<file path="src/rtl/bht_predictor.sv">
// Branch history table predictor: a table of saturating counters indexed
// by fetch PC bits. The optional gshare mode is enabled by defining the
// GSHARE_EN macro. In that mode a global history register is XORed into
// the lookup index.
module bht_predictor #(
  parameter int INDEX_BITS = 4,
  parameter int CTR_BITS   = 2
) (
  input  logic                  clk,
  input  logic                  rst_n,
  input  logic                  enable,
  input  logic [31:0]           lookup_pc,
  input  logic [6:0]            lookup_opcode,
  output logic                  prediction,
  output logic [INDEX_BITS-1:0] lookup_index,
  input  logic                  update_valid,
  input  logic [INDEX_BITS-1:0] update_index,
  input  logic                  update_taken
);

  localparam int                  ENTRIES    = 1 << INDEX_BITS;
  localparam logic [CTR_BITS-1:0] CTR_MAX    = {CTR_BITS{1'b1}};
  // Weakly-not-taken: 2^(CTR_BITS-1)-1, i.e. all ones shifted right by one.
  localparam logic [CTR_BITS-1:0] CTR_WNT    = CTR_MAX >> 1;
  localparam logic [6:0]          OPC_BRANCH = 7'b1100011;

  // Saturating step: never wraps at either end of the counter range.
  function automatic logic [CTR_BITS-1:0] sat_step(
    input logic [CTR_BITS-1:0] ctr,
    input logic                taken
  );
    logic [CTR_BITS-1:0] res;
    if (taken) begin
      if (ctr == CTR_MAX) res = ctr;
      else                res = ctr + {{(CTR_BITS-1){1'b0}}, 1'b1};
    end else begin
      if (ctr == {CTR_BITS{1'b0}}) res = ctr;
      else                         res = ctr - {{(CTR_BITS-1){1'b0}}, 1'b1};
    end
    return res;
  endfunction

  logic [CTR_BITS-1:0]   ctr_table_r [ENTRIES];
  logic [INDEX_BITS-1:0] base_index_s;
  logic [CTR_BITS-1:0]   upd_next_s;
  logic                  upd_we_s;
  logic                  unused_pc_s;

  assign base_index_s = lookup_pc[INDEX_BITS+1:2];
  // PC bits outside the index field carry no information for this table.
  assign unused_pc_s  = ^{lookup_pc[31:INDEX_BITS+2], lookup_pc[1:0]};

`ifdef GSHARE_EN
  logic [INDEX_BITS-1:0] history_r;

  // Global outcome history: shifts in each resolved outcome while running.
  always_ff @(posedge clk) begin
    if (!rst_n) begin
      history_r <= {INDEX_BITS{1'b0}};
    end else if (upd_we_s) begin
      history_r <= {history_r[INDEX_BITS-2:0], update_taken};
    end
  end

  // Lookup index hashes PC bits with the global history.
  always_comb begin
    lookup_index = base_index_s ^ history_r;
  end
`else
  // Lookup index is taken straight from the PC.
  always_comb begin
    lookup_index = base_index_s;
  end
`endif

  // Write qualification and next counter value for the resolving branch.
  always_comb begin
    upd_we_s   = enable & update_valid;
    upd_next_s = sat_step(ctr_table_r[update_index], update_taken);
  end

  // Counter table: reset wins, then at most one entry written per edge.
  always_ff @(posedge clk) begin
    if (!rst_n) begin
      for (int i = 0; i < ENTRIES; i++) begin
        ctr_table_r[i] <= CTR_WNT;
      end
    end else if (upd_we_s) begin
      ctr_table_r[update_index] <= upd_next_s;
    end
  end

  // Combinational prediction; reads the table before any same-edge write.
  always_comb begin
    if (lookup_opcode == OPC_BRANCH) begin
      prediction = ctr_table_r[lookup_index][CTR_BITS-1];
    end else begin
      prediction = 1'b0;
    end
  end

endmodule

</file>
<file path="config.mk">
export PLATFORM = asap7
export DESIGN_NAME = bht_predictor
export DESIGN_NICKNAME = d
export VERILOG_FILES = /design/src/rtl/bht_predictor.sv
export SDC_FILE = /design/constraint.sdc
export NUM_CORES = 1
export LEC_CHECK = 0
export BUFFER_PORTS_ARGS = -buffer_cell BUFx2_ASAP7_75t_R
export CAP_MARGIN = 0
export CELL_PAD_IN_SITES_DETAIL_PLACEMENT = 1
export CELL_PAD_IN_SITES_GLOBAL_PLACEMENT = 1
export CORE_ASPECT_RATIO = 1.5
export CORE_MARGIN = 0.75
export CORE_UTILIZATION = 45
export CORNER = TC
export DETAILED_ROUTE_END_ITERATION = 6
export PLACE_DENSITY = 0.87
export SYNTH_ARGS = -nofsm -noshare
export SYNTH_HDL_FRONTEND = slang
export SYNTH_SLANG_ARGS = --single-unit
</file>
<file path="constraint.sdc">
# times in ps, capacitances in fF
create_clock -name clk -period 700 [get_ports clk]
set_input_delay 0 -clock clk [delete_from_list [all_inputs] [get_ports clk]]
set_output_delay 0 -clock clk [all_outputs]
set_load 0.5 [all_outputs]
</file>
==> impl_metrics.py, run 1 <==
metrics = {
    "final_layout": {
        "largest_reg_flops": 32,
        "area_growth_pct": 8.36,
        "fin_area_um2": 35.0,
        "antenna_cells": 0,
        "drive_gt1_frac": 0.303,
        "postLayoutCoreUtil": 0.497,
        "layout_commonest_cell": "INVx1",
        "stdcell_count": 380,
        "largest_registers": "ctr_table_r x32",
        "mostFrequentLayoutCells": "INVx1 (60), NAND2x1 (41), AND3x1 (36), DFFHQNx1 (32), BUFx2 (31)",
        "layout.nets": 351,
        "regMostFlops": "ctr_table_r",
    },
    "critical_path": {
        "worst-r2r-cell-count": 6,
        "path_cells": "NAND2x1, OA211x2, OR3x1, AOI21x1, AO21x1, OA31x2",
        "r2r_start": "ctr_table_r[11][0]$_SDFFCE_PN1P_",
        "worstSetupStartpoint": "ctr_table_r[11][0]$_SDFFCE_PN1P_",
        "crit_family": "compound AO/OA/AOI/OAI gates",
        "cp_slowest_cell": "DFFHQNx1",
        "cp.arrival_ps": 347,
        "crit_cells": 6,
        "worst-path-buf-inv": 0,
        "r2r_slack_ps": 393,
        "startpoint_type": "flip-flop",
        "worstSetupEndpoint": "ctr_table_r[4][0]$_SDFFCE_PN1P_",
        "crit_path_max_incr_delay_ps": 62,
        "end_kind": "flip-flop",
        "path_max_fanout": 9,
        "r2r_end": "ctr_table_r[4][0]$_SDFFCE_PN1P_",
        "worstSetupPathType": "flip-flop to flip-flop",
        "required_ps": 740,
    },
    "min_path": {
        "min_from": "enable",
        "hold_path.class": "primary input to flip-flop",
    },
    "sta": {
        "fmax_ghz": 3.26,
        "hold-worst-slack_ps": 4.92,
        "maxSlewViolCount": 0,
        "setup_viol": 0,
        "post-route-period-util": 0.438,
        "rsz0062_at_grt": "false",
        "skew_ps": 4.33,
        "relSlewSlack": 0.524,
        "max_slew.worst_pin.slew_ps": 152,
        "tns_ps": 0,
        "fin_crit_ps": 307,
        "finalHoldViolCount": 0,
    },
    "synth": {
        "synth_cells": 292,
        "synth.avg_cell_area_um2": 0.110,
        "yosysUniqueCellTypes": 23,
        "ys_ff_latch": 32,
        "synth_nets": 340,
        "ys_seq_area_frac": 0.289,
        "synth_area_um2": 32.3,
        "synth-warning-count": 1,
    },
    "floorplanning": {
        "start_util": 0.459,
        "ios": 53,
        "die_h_um": 11.9,
        "rows": 38,
        "core_area_um2": 70.4,
        "dieArea_um2": 99.9,
        "die_w_um": 8.41,
    },
    "placed_design": {
        "dpl.cell_count": 372,
        "hpwl_um": 508,
        "gp_congestion": 0.544,
        "io_buffers": 24,
        "dpl_cell_area_um2": 34.3,
    },
    "grt": {
        "gr-max-usage-layer": "M3",
        "grt_use_total": 0.0875,
        "grt_pass1_vias": 2423,
        "globalRoutem4Util": 0.0201,
        "grt_pass1_wl_um": 1090,
        "gr-usage-m2": 0.165,
        "grt_max_degree": 38,
        "overflow": 0,
        "gr-usage-m3": 0.207,
    },
    "detailed_routing": {
        "via_per_inst": 6.43,
        "m2_length_um": 237,
        "wl_per_cell_um": 1.77,
        "drt_iter0_drc": 47,
        "vias": 2442,
        "dr.pass1.iters": 4,
        "drt-total-wl_um": 671,
        "drc_errors": 0,
        "ant_nets": 0,
        "m4_wirelength_um": 45,
        "wl_m3_um": 373,
    },
    "clock_tree": {
        "postCtsSetupRepairBufs": 0,
        "cts_max_level": 2,
        "cts_root_buf": "BUFx2",
        "clockBufferDepth": 2,
        "cts_buffers": 5,
        "clk_latency_ps": 52,
        "cts_hold_buf": 0,
        "cts.sinks": 32,
        "clk_pin_slew_worst_paths_ps": 29,
        "ctsResizeCount": 0,
        "cts_tree": "done",
    },
    "power_and_ir_drop": {
        "vdd_drop_max_mv": 0.858,
        "leakagePower_nw": 30.0,
        "p_per_area_nw_per_um2": 3010,
    },
    "run": {
        "cap_violations": 0,
    },
    "outcome": {
        "status": "completed",
    },
}
==> cells in the mapped netlist (all sizes together) <==
cell	number	area (um^2)
AO21	12	1.05
NOR2	1	0.0875
OA33	1	0.146
OR2	11	0.962
AND2	5	0.437
AND3	36	3.15
AOI21	1	0.117
AND4	5	0.510
OA211	24	2.80
AO32	7	0.816
OR3	10	0.875
OA221	1	0.233
NAND2	41	3.59
OA31	9	1.97
DFFHQN	32	9.33
AND5	3	0.350
OA21	9	0.919
BUF	20	1.90
INV	60	2.62
OR4	4	0.408
==> cell families (layout without fill, tap and decap cells) <==
kind of cell / Yosys count / in the layout / share of synthesized area
AND/OR/NAND/NOR: 116 / 116 / 0.321
flip-flops: 32 / 32 / 0.289
AO/OA/AOI/OAI: 64 / 64 / 0.249
buffers and inverters: 80 / 92 / 0.140
==> how the worst min path moves through the flow <==
stage,end,depth (start not counted)
after floorplan,lookup_index[0],1
after global placement,lookup_index[3],2
after detailed placement,lookup_index[3],2
after CTS,ctr_table_r[12][1]$_SDFFCE_PN0P_,4
after global routing,ctr_table_r[12][1]$_SDFFCE_PN0P_,4
final,ctr_table_r[12][1]$_SDFFCE_PN0P_,4
==> worst register-to-register path, stage by stage (launching register included) <==
cell	delay [ps]
DFFHQNx1	62
NAND2x1	11
OA211x2	41
OR3x1	41
AOI21x1	38
AO21x1	57
OA31x2	46
==> stage by stage <==
stage | power [W] | setup slack, ps
2_1_floorplan | 0.0000752 | 435
3_3_place_gp | 0.0000767 | 364
3_5_place_dp | 0.0000770 | 361
4_1_cts | 0.000106 | 390
5_1_grt | 0.000108 | 380
6_report | 0.000105 | 393
==> power by group <==
part	switching, W	total [W]	internal [W]	leakage, nW
Combinational	0.0000119	0.0000197	0.00000784	22.5
Clock	0.0000180	0.0000306	0.0000126	0.614
Sequential	0.000000370	0.0000549	0.0000545	6.90
Total	0.0000302	0.000105	0.0000749	30.0
==> area by class of cell <==
type,instances,area (um^2)
clock buffer,8,0.627
fill,565,35.4
inverter,60,2.62
multi-input combinational,180,18.4
sequential,32,9.33
tap,76,2.22
timing repair buffer,24,1.75
==> metal layers <==
| metal | up-vias | part of all wire |
|---|---|---|
| M1 | 1006 | - |
| M2 | 1332 | 0.35 |
| M3 | 91 | 0.56 |
| M4 | 13 | 0.067 |
| M5 | 0 | 0.021 |
| M6 | 0 | 0 |
| M7 | - | 0 |
No activity file was read; power rests on OpenSTA's default activity.
==> run 2, diff against run 1 <==
--- a/config.mk
+++ b/config.mk
@@ -11,10 +11,10 @@
 export CELL_PAD_IN_SITES_GLOBAL_PLACEMENT = 1
 export CORE_ASPECT_RATIO = 1.5
 export CORE_MARGIN = 0.75
-export CORE_UTILIZATION = 45
+export CORE_UTILIZATION = 38
 export CORNER = TC
 export DETAILED_ROUTE_END_ITERATION = 6
-export PLACE_DENSITY = 0.87
+export PLACE_DENSITY = 0.79
 export SYNTH_ARGS = -nofsm -noshare
 export SYNTH_HDL_FRONTEND = slang
 export SYNTH_SLANG_ARGS = --single-unit
==> constraint.sdc (replaced) <==
# times in ps, capacitances in fF
create_clock -name clk -period 270 [get_ports clk]
set_input_delay 0 -clock clk [delete_from_list [all_inputs] [get_ports clk]]
set_output_delay 0 -clock clk [all_outputs]
set_load 0.5 [all_outputs]
==> run 2 against run 1 <==
Global-route usage shrank 0.80 points. Flip-flop and latch count stayed put. Cell count up 6.8%.
==> impl_metrics.py, run 2 (synthesis results as in run 1) <==
metrics = {
    "sta": {
        "relSlewSlack": 0.776,
        "max_slew.worst_pin.slew_ps": 71.5,
        "setup_viol": 0,
        "rsz0062_at_grt": "true",
        "fmax_ghz": 3.74,
        "maxSlewViolCount": 0,
        "finalHoldViolCount": 0,
        "fin_crit_ps": 267,
        "skew_ps": 3.64,
        "post-route-period-util": 0.990,
    },
    "clock_tree": {
        "clk_latency_ps": 55,
        "cts_buffers": 5,
        "clockBufferDepth": 2,
        "cts_root_buf": "BUFx4",
        "cts_max_level": 2,
        "cts_hold_buf": 0,
        "clk_pin_slew_worst_paths_ps": 21,
        "cts_tree": "done",
        "cts.sinks": 32,
    },
    "detailed_routing": {
        "dr.pass1.iters": 4,
        "wl_m3_um": 427,
        "drc_errors": 0,
        "ant_nets": 0,
        "m2_length_um": 253,
        "via_per_inst": 6.27,
        "drt-total-wl_um": 739,
        "vias": 2544,
        "wl_per_cell_um": 1.82,
        "m4_wirelength_um": 42,
        "drt_iter0_drc": 62,
    },
    "min_path": {
        "hold_path.class": "primary input to flip-flop",
    },
    "run": {
        "cap_violations": 0,
    },
    "floorplanning": {
        "core_area_um2": 83.1,
        "die_w_um": 9.02,
        "start_util": 0.388,
        "dieArea_um2": 115,
        "ios": 53,
        "die_h_um": 12.8,
        "rows": 41,
    },
    "final_layout": {
        "antenna_cells": 0,
        "layout.nets": 371,
        "largest_registers": "ctr_table_r x32",
        "mostFrequentLayoutCells": "INVx1 (60), NAND2x1 (41), AND3x1 (35), DFFHQNx1 (32)",
        "drive_gt1_frac": 0.349,
        "fin_area_um2": 37.8,
        "stdcell_count": 406,
        "largest_reg_flops": 32,
        "regMostFlops": "ctr_table_r",
        "area_growth_pct": 17.1,
        "layout_commonest_cell": "INVx1",
        "n_fill_cell": 611,
    },
    "power_and_ir_drop": {
        "comb_power_share": 0.188,
        "vdd_drop_max_mv": 2.37,
        "switching_share": 0.259,
        "seqPwrFrac": 0.440,
        "p_int_w": 0.000240,
        "p_per_area_nw_per_um2": 8570,
        "leakagePower_nw": 34.2,
        "switchingPower_w": 0.0000838,
        "pwr-share-clk": 0.372,
    },
    "grt": {
        "grt_pass1_vias": 2424,
        "grt_use_total": 0.0794,
        "overflow": 0,
        "grt_max_degree": 18,
        "grt_pass1_wl_um": 1130,
    },
    "critical_path": {
        "path_max_fanout": 8,
        "worstSetupPathType": "flip-flop to flip-flop",
        "cp.arrival_ps": 311,
        "required_ps": 314,
        "startpoint_type": "flip-flop",
        "end_kind": "flip-flop",
    },
    "placed_design": {
        "gp_congestion": 0.533,
        "dpl.cell_count": 404,
        "io_buffers": 24,
        "hpwl_um": 577,
        "dpl_cell_area_um2": 37.1,
    },
    "outcome": {
        "status": "completed",
    },
}
-- run 2: changes by cell type in the layout (fill, tap and decap cells not counted), sizes merged --
cell	change
OA31	+1
BUF	+19
-- run 2: per-stage QoR --
step / TNS [ps] / power [W] / utilization / setup WS (ps) / hold WS (ps)
final: 0 / 0.000324 / 0.455 / 2.80 / 4.71
after global routing: -43.4 / 0.000333 / 0.455 / -3.64 / 2.42
after CTS: 0 / 0.000324 / 0.451 / 2.45 / 1.77
after detailed placement: 0 / 0.000208 / 0.447 / 2.49 / 33.6
after global placement: 0 / 0.000207 / 0.447 / 5.03 / 33.2
after floorplan: 0 / 0.000195 / - / 5.18 / 13.1
-- run 2: power by group through the flow --
| stage | Combinational [W] | Sequential [W] | Clock (W) |
|---|---|---|---|
| 4_1_cts | 0.0000593 | 0.000143 | 0.000122 |
| 6_report | 0.0000608 | 0.000143 | 0.000120 |
| 3_5_place_dp | 0.0000597 | 0.000148 | 0 |
| 3_3_place_gp | 0.0000593 | 0.000148 | 0 |
| 5_1_grt | 0.0000637 | 0.000143 | 0.000127 |
| 2_1_floorplan | 0.0000466 | 0.000148 | 0 |
-- run 2: worst paths after layout --
check	end	startpoint	slack [ps]	cells after the start
setup reg to reg	ctr_table_r[3][0]$_SDFFCE_PN1P_	ctr_table_r[11][1]$_SDFFCE_PN0P_	3	7
hold / removal	ctr_table_r[12][1]$_SDFFCE_PN0P_	enable	5	4
setup / recovery	ctr_table_r[3][0]$_SDFFCE_PN1P_	ctr_table_r[11][1]$_SDFFCE_PN0P_	3	7
hold reg to reg	ctr_table_r[12][1]$_SDFFCE_PN0P_	ctr_table_r[12][1]$_SDFFCE_PN0P_	72	2
-- run 2: final cells by class --
class	instances	area, um^2	area share
multi-input cells	181	18.6	0.493
flip-flops and latches	32	9.33	0.247
repair buffers	43	3.76	0.0995
inverters	60	2.62	0.0694
well taps	82	2.39	0.0633
clock buffers	8	1.04	0.0274
-- run 2: worst max-delay path: stages (launching register included) --
cell and delay, ps:
DFFHQNx1 64, NAND2x1 19, OA211x2 29, OA33x2 26
AND3x2 36, OA221x2 28, BUFx6f 21, OA31x2 30
-- run 2: repair_timing --
action	in CTS	in global routing
cloned	0	1
endpoints found under the setup margin	1	15
setup buffers	0	1
resized for setup	0	1
pin swaps	0	2
-- run 2: per-layer routing --
metal / share of wire / vias up / global-route usage
M7: 0 / - / 0
M6: 0 / 0 / 0
M5: 0.022 / 0 / 0.0270
M4: 0.057 / 11 / 0.0176
M3: 0.58 / 75 / 0.190
M2: 0.34 / 1409 / 0.145
M1: - / 1049 / -
==> run 3, diff against run 2 <==
--- a/config.mk
+++ b/config.mk
@@ -5,16 +5,17 @@
 export SDC_FILE = /design/constraint.sdc
 export NUM_CORES = 1
 export LEC_CHECK = 0
+export ABC_AREA = 1
 export BUFFER_PORTS_ARGS = -buffer_cell BUFx2_ASAP7_75t_R
 export CAP_MARGIN = 0
 export CELL_PAD_IN_SITES_DETAIL_PLACEMENT = 1
 export CELL_PAD_IN_SITES_GLOBAL_PLACEMENT = 1
 export CORE_ASPECT_RATIO = 1.5
 export CORE_MARGIN = 0.75
-export CORE_UTILIZATION = 38
+export CORE_UTILIZATION = 39
 export CORNER = TC
 export DETAILED_ROUTE_END_ITERATION = 6
-export PLACE_DENSITY = 0.79
+export PLACE_DENSITY = 0.8
 export SYNTH_ARGS = -nofsm -noshare
 export SYNTH_HDL_FRONTEND = slang
 export SYNTH_SLANG_ARGS = --single-unit
==> run 3 against run 2 <==
Clock skew increased by 0.27 ps. Sequential share of layout area is 0.52 points higher. Sequential power hardly changed. Cell count fell by 4.9%. Die area fell by 1.6%. Setup slack gained 24 ps. Largest cell class unchanged. Global-route usage up 0.12 points. Hold slack improved by 6.2 ps.
==> impl_metrics.py, run 3 <==
metrics = {
    "detailed_routing": {
        "drt_iter0_drc": 19,
        "drc_errors": 0,
        "m4_wirelength_um": 32,
        "dr.pass1.iters": 4,
        "wl_per_cell_um": 1.80,
        "via_per_inst": 6.12,
        "drt-total-wl_um": 693,
        "ant_nets": 0,
        "m2_length_um": 233,
        "vias": 2362,
        "wl_m3_um": 408,
    },
    "min_path": {
        "hold_path.class": "primary input to flip-flop",
    },
    "placed_design": {
        "hpwl_um": 572,
        "io_buffers": 24,
        "gp_congestion": 0.527,
        "dpl.cell_count": 379,
    },
    "final_layout": {
        "regMostFlops": "ctr_table_r",
        "antenna_cells": 0,
        "area_growth_pct": 14.0,
        "postLayoutCoreUtil": 0.452,
        "seq_area_um2": 9.33,
        "stdcell_count": 386,
        "n_fill_cell": 572,
        "multi_input_area_um2": 19.4,
        "largest_registers": "ctr_table_r x32",
        "mostFrequentLayoutCells": "INVx1 (44), AND3x1 (34), DFFHQNx1 (32), AOI21x1 (31), OAI21x1 (31)",
        "drive_gt1_frac": 0.184,
        "largest_reg_flops": 32,
        "layout_commonest_cell": "INVx1",
        "layout.nets": 352,
    },
    "clock_tree": {
        "clockBufferDepth": 2,
        "cts_max_level": 2,
        "postCtsSetupRepairBufs": 0,
        "cts_tree": "done",
        "cts_buffers": 5,
        "cts_hold_buf": 0,
        "clk_pin_slew_worst_paths_ps": 21,
        "cts_root_buf": "BUFx4",
        "clk_latency_ps": 55,
        "ctsResizeCount": 0,
        "cts.sinks": 32,
    },
    "critical_path": {
        "worst-path-buf-inv": 1,
        "end_kind": "output pin",
        "required_ps": 270,
        "crit_path_max_incr_delay_ps": 65,
        "path_cells": "AO21x1, AO21x1, NAND2x1, AOI211x1, NOR3x1, BUFx2",
        "cp_slowest_cell": "DFFHQNx1",
        "cp.arrival_ps": 244,
        "path_common_cell": "AO21x1",
        "path_max_fanout": 3,
        "startpoint_type": "flip-flop",
        "crit_family": "compound AO/OA/AOI/OAI gates",
        "worstSetupPathType": "flip-flop to output pin",
    },
    "grt": {
        "overflow": 0,
        "grt_use_total": 0.0807,
        "grt_max_degree": 18,
        "grt_pass1_wl_um": 1140,
        "grt_pass1_vias": 2435,
    },
    "sta": {
        "skew_ps": 3.91,
        "post-route-period-util": 0.902,
        "tns_ps": 0,
        "setup_viol": 0,
        "rsz0062_at_grt": "false",
        "maxSlewViolCount": 0,
        "relSlewSlack": 0.611,
        "finalHoldViolCount": 0,
        "fin_crit_ps": 244,
        "fmax_ghz": 4.11,
        "hold-worst-slack_ps": 11.0,
        "max_slew.worst_pin.slew_ps": 125,
    },
    "synth": {
        "synth_top_area_frac": 0.287,
        "synth_commonest_cells": "INVx1 (44), AND3x1 (34), DFFHQNx1 (32), AOI21x1 (31), OAI21x1 (31)",
        "ys_async_sr_fraction": 0,
        "synth_area_leader_cell": "DFFHQNx1",
        "ys_ff_latch": 32,
        "synth_cells": 275,
        "synth.avg_cell_area_um2": 0.118,
        "yosys-top-cells-area": "DFFHQNx1 (29%), AOI21x1 (11%), OAI21x1 (11%)",
        "ys_seq_area_frac": 0.287,
        "synth_area_um2": 32.5,
        "synth-warning-count": 1,
        "yosysMostFrequentCell": "INVx1",
        "synth_ff_type": "DFFHQNx1",
        "synth_nets": 323,
        "yosysUniqueCellTypes": 24,
    },
    "floorplanning": {
        "core_area_um2": 81.9,
        "start_util": 0.397,
        "die_h_um": 12.7,
        "die_w_um": 8.95,
        "rows": 41,
        "ios": 53,
        "dieArea_um2": 113,
    },
    "run": {
        "cap_violations": 0,
    },
    "power_and_ir_drop": {
        "p_per_area_nw_per_um2": 8130,
        "leakagePower_nw": 31.4,
        "vdd_drop_max_mv": 2.09,
    },
    "outcome": {
        "status": "completed",
    },
}
## run 3: worst reg2reg max path, stage by stage, from the launching register on
cell and delay [ps]:
DFFHQNx1 65, NOR2x1 19, OAI21x1 13, AOI21x1 19, NOR2x2 20, AOI21x1 21, AOI21x1 18, BUFx6f 27
AOI21x1 21
## run 3: final cells by class
cell class | count | area share
inverters | 49 | 0.0626
repair buffers | 35 | 0.0764
flip-flops and latches | 32 | 0.252
clock buffers | 7 | 0.0213
well taps | 82 | 0.0646
multi-input cells | 181 | 0.523
## run 3: stage by stage
stage | setup slack [ps] | power, W | area, um^2
floorplan | 30.2 | 0.000196 | 32.5
global placement | 12.3 | 0.000208 | 36.2
detailed placement | 12.1 | 0.000208 | 36.2
CTS | 25.7 | 0.000303 | 37.0
global route | 15.6 | 0.000310 | 37.0
finish | 26.4 | 0.000301 | 37.0
## run 3: power by group
part	leakage [nW]	switching [W]	internal, W
clock network	0.972	0.0000461	0.0000525
logic	23.6	0.0000388	0.0000211
registers	6.89	0.00000123	0.000141
## run 3: worst paths after layout
check                                    endpoint  slack (ps)                       startpoint  depth (start not counted)
setup reg to reg  ctr_table_r[9][0]$_SDFFCE_PN1P_          32  ctr_table_r[3][1]$_SDFFCE_PN0P_                          8
setup / recovery                       prediction          26  ctr_table_r[3][1]$_SDFFCE_PN0P_                          6
hold reg to reg   ctr_table_r[8][1]$_SDFFCE_PN0P_          72  ctr_table_r[8][1]$_SDFFCE_PN0P_                          2
hold / removal    ctr_table_r[4][0]$_SDFFCE_PN1P_          11                            rst_n                          4
## run 3: logic make-up (layout without fill, tap and decap cells)
logic type / after synthesis / after routing / share of synthesized area
compound gates: 91 / 91 / 0.332
simple gates: 90 / 90 / 0.264
flops: 32 / 32 / 0.287
buf+inv: 62 / 91 / 0.117
## run 3: routing by layer
metal	part of all wire	GRT usage	vias to the layer above
M2	0.34	0.149	1296
M4	0.046	0.0134	16
M7	0	0	-
M3	0.59	0.194	69
M6	0	0	0
M5	0.027	0.0287	0
M1	-	-	981
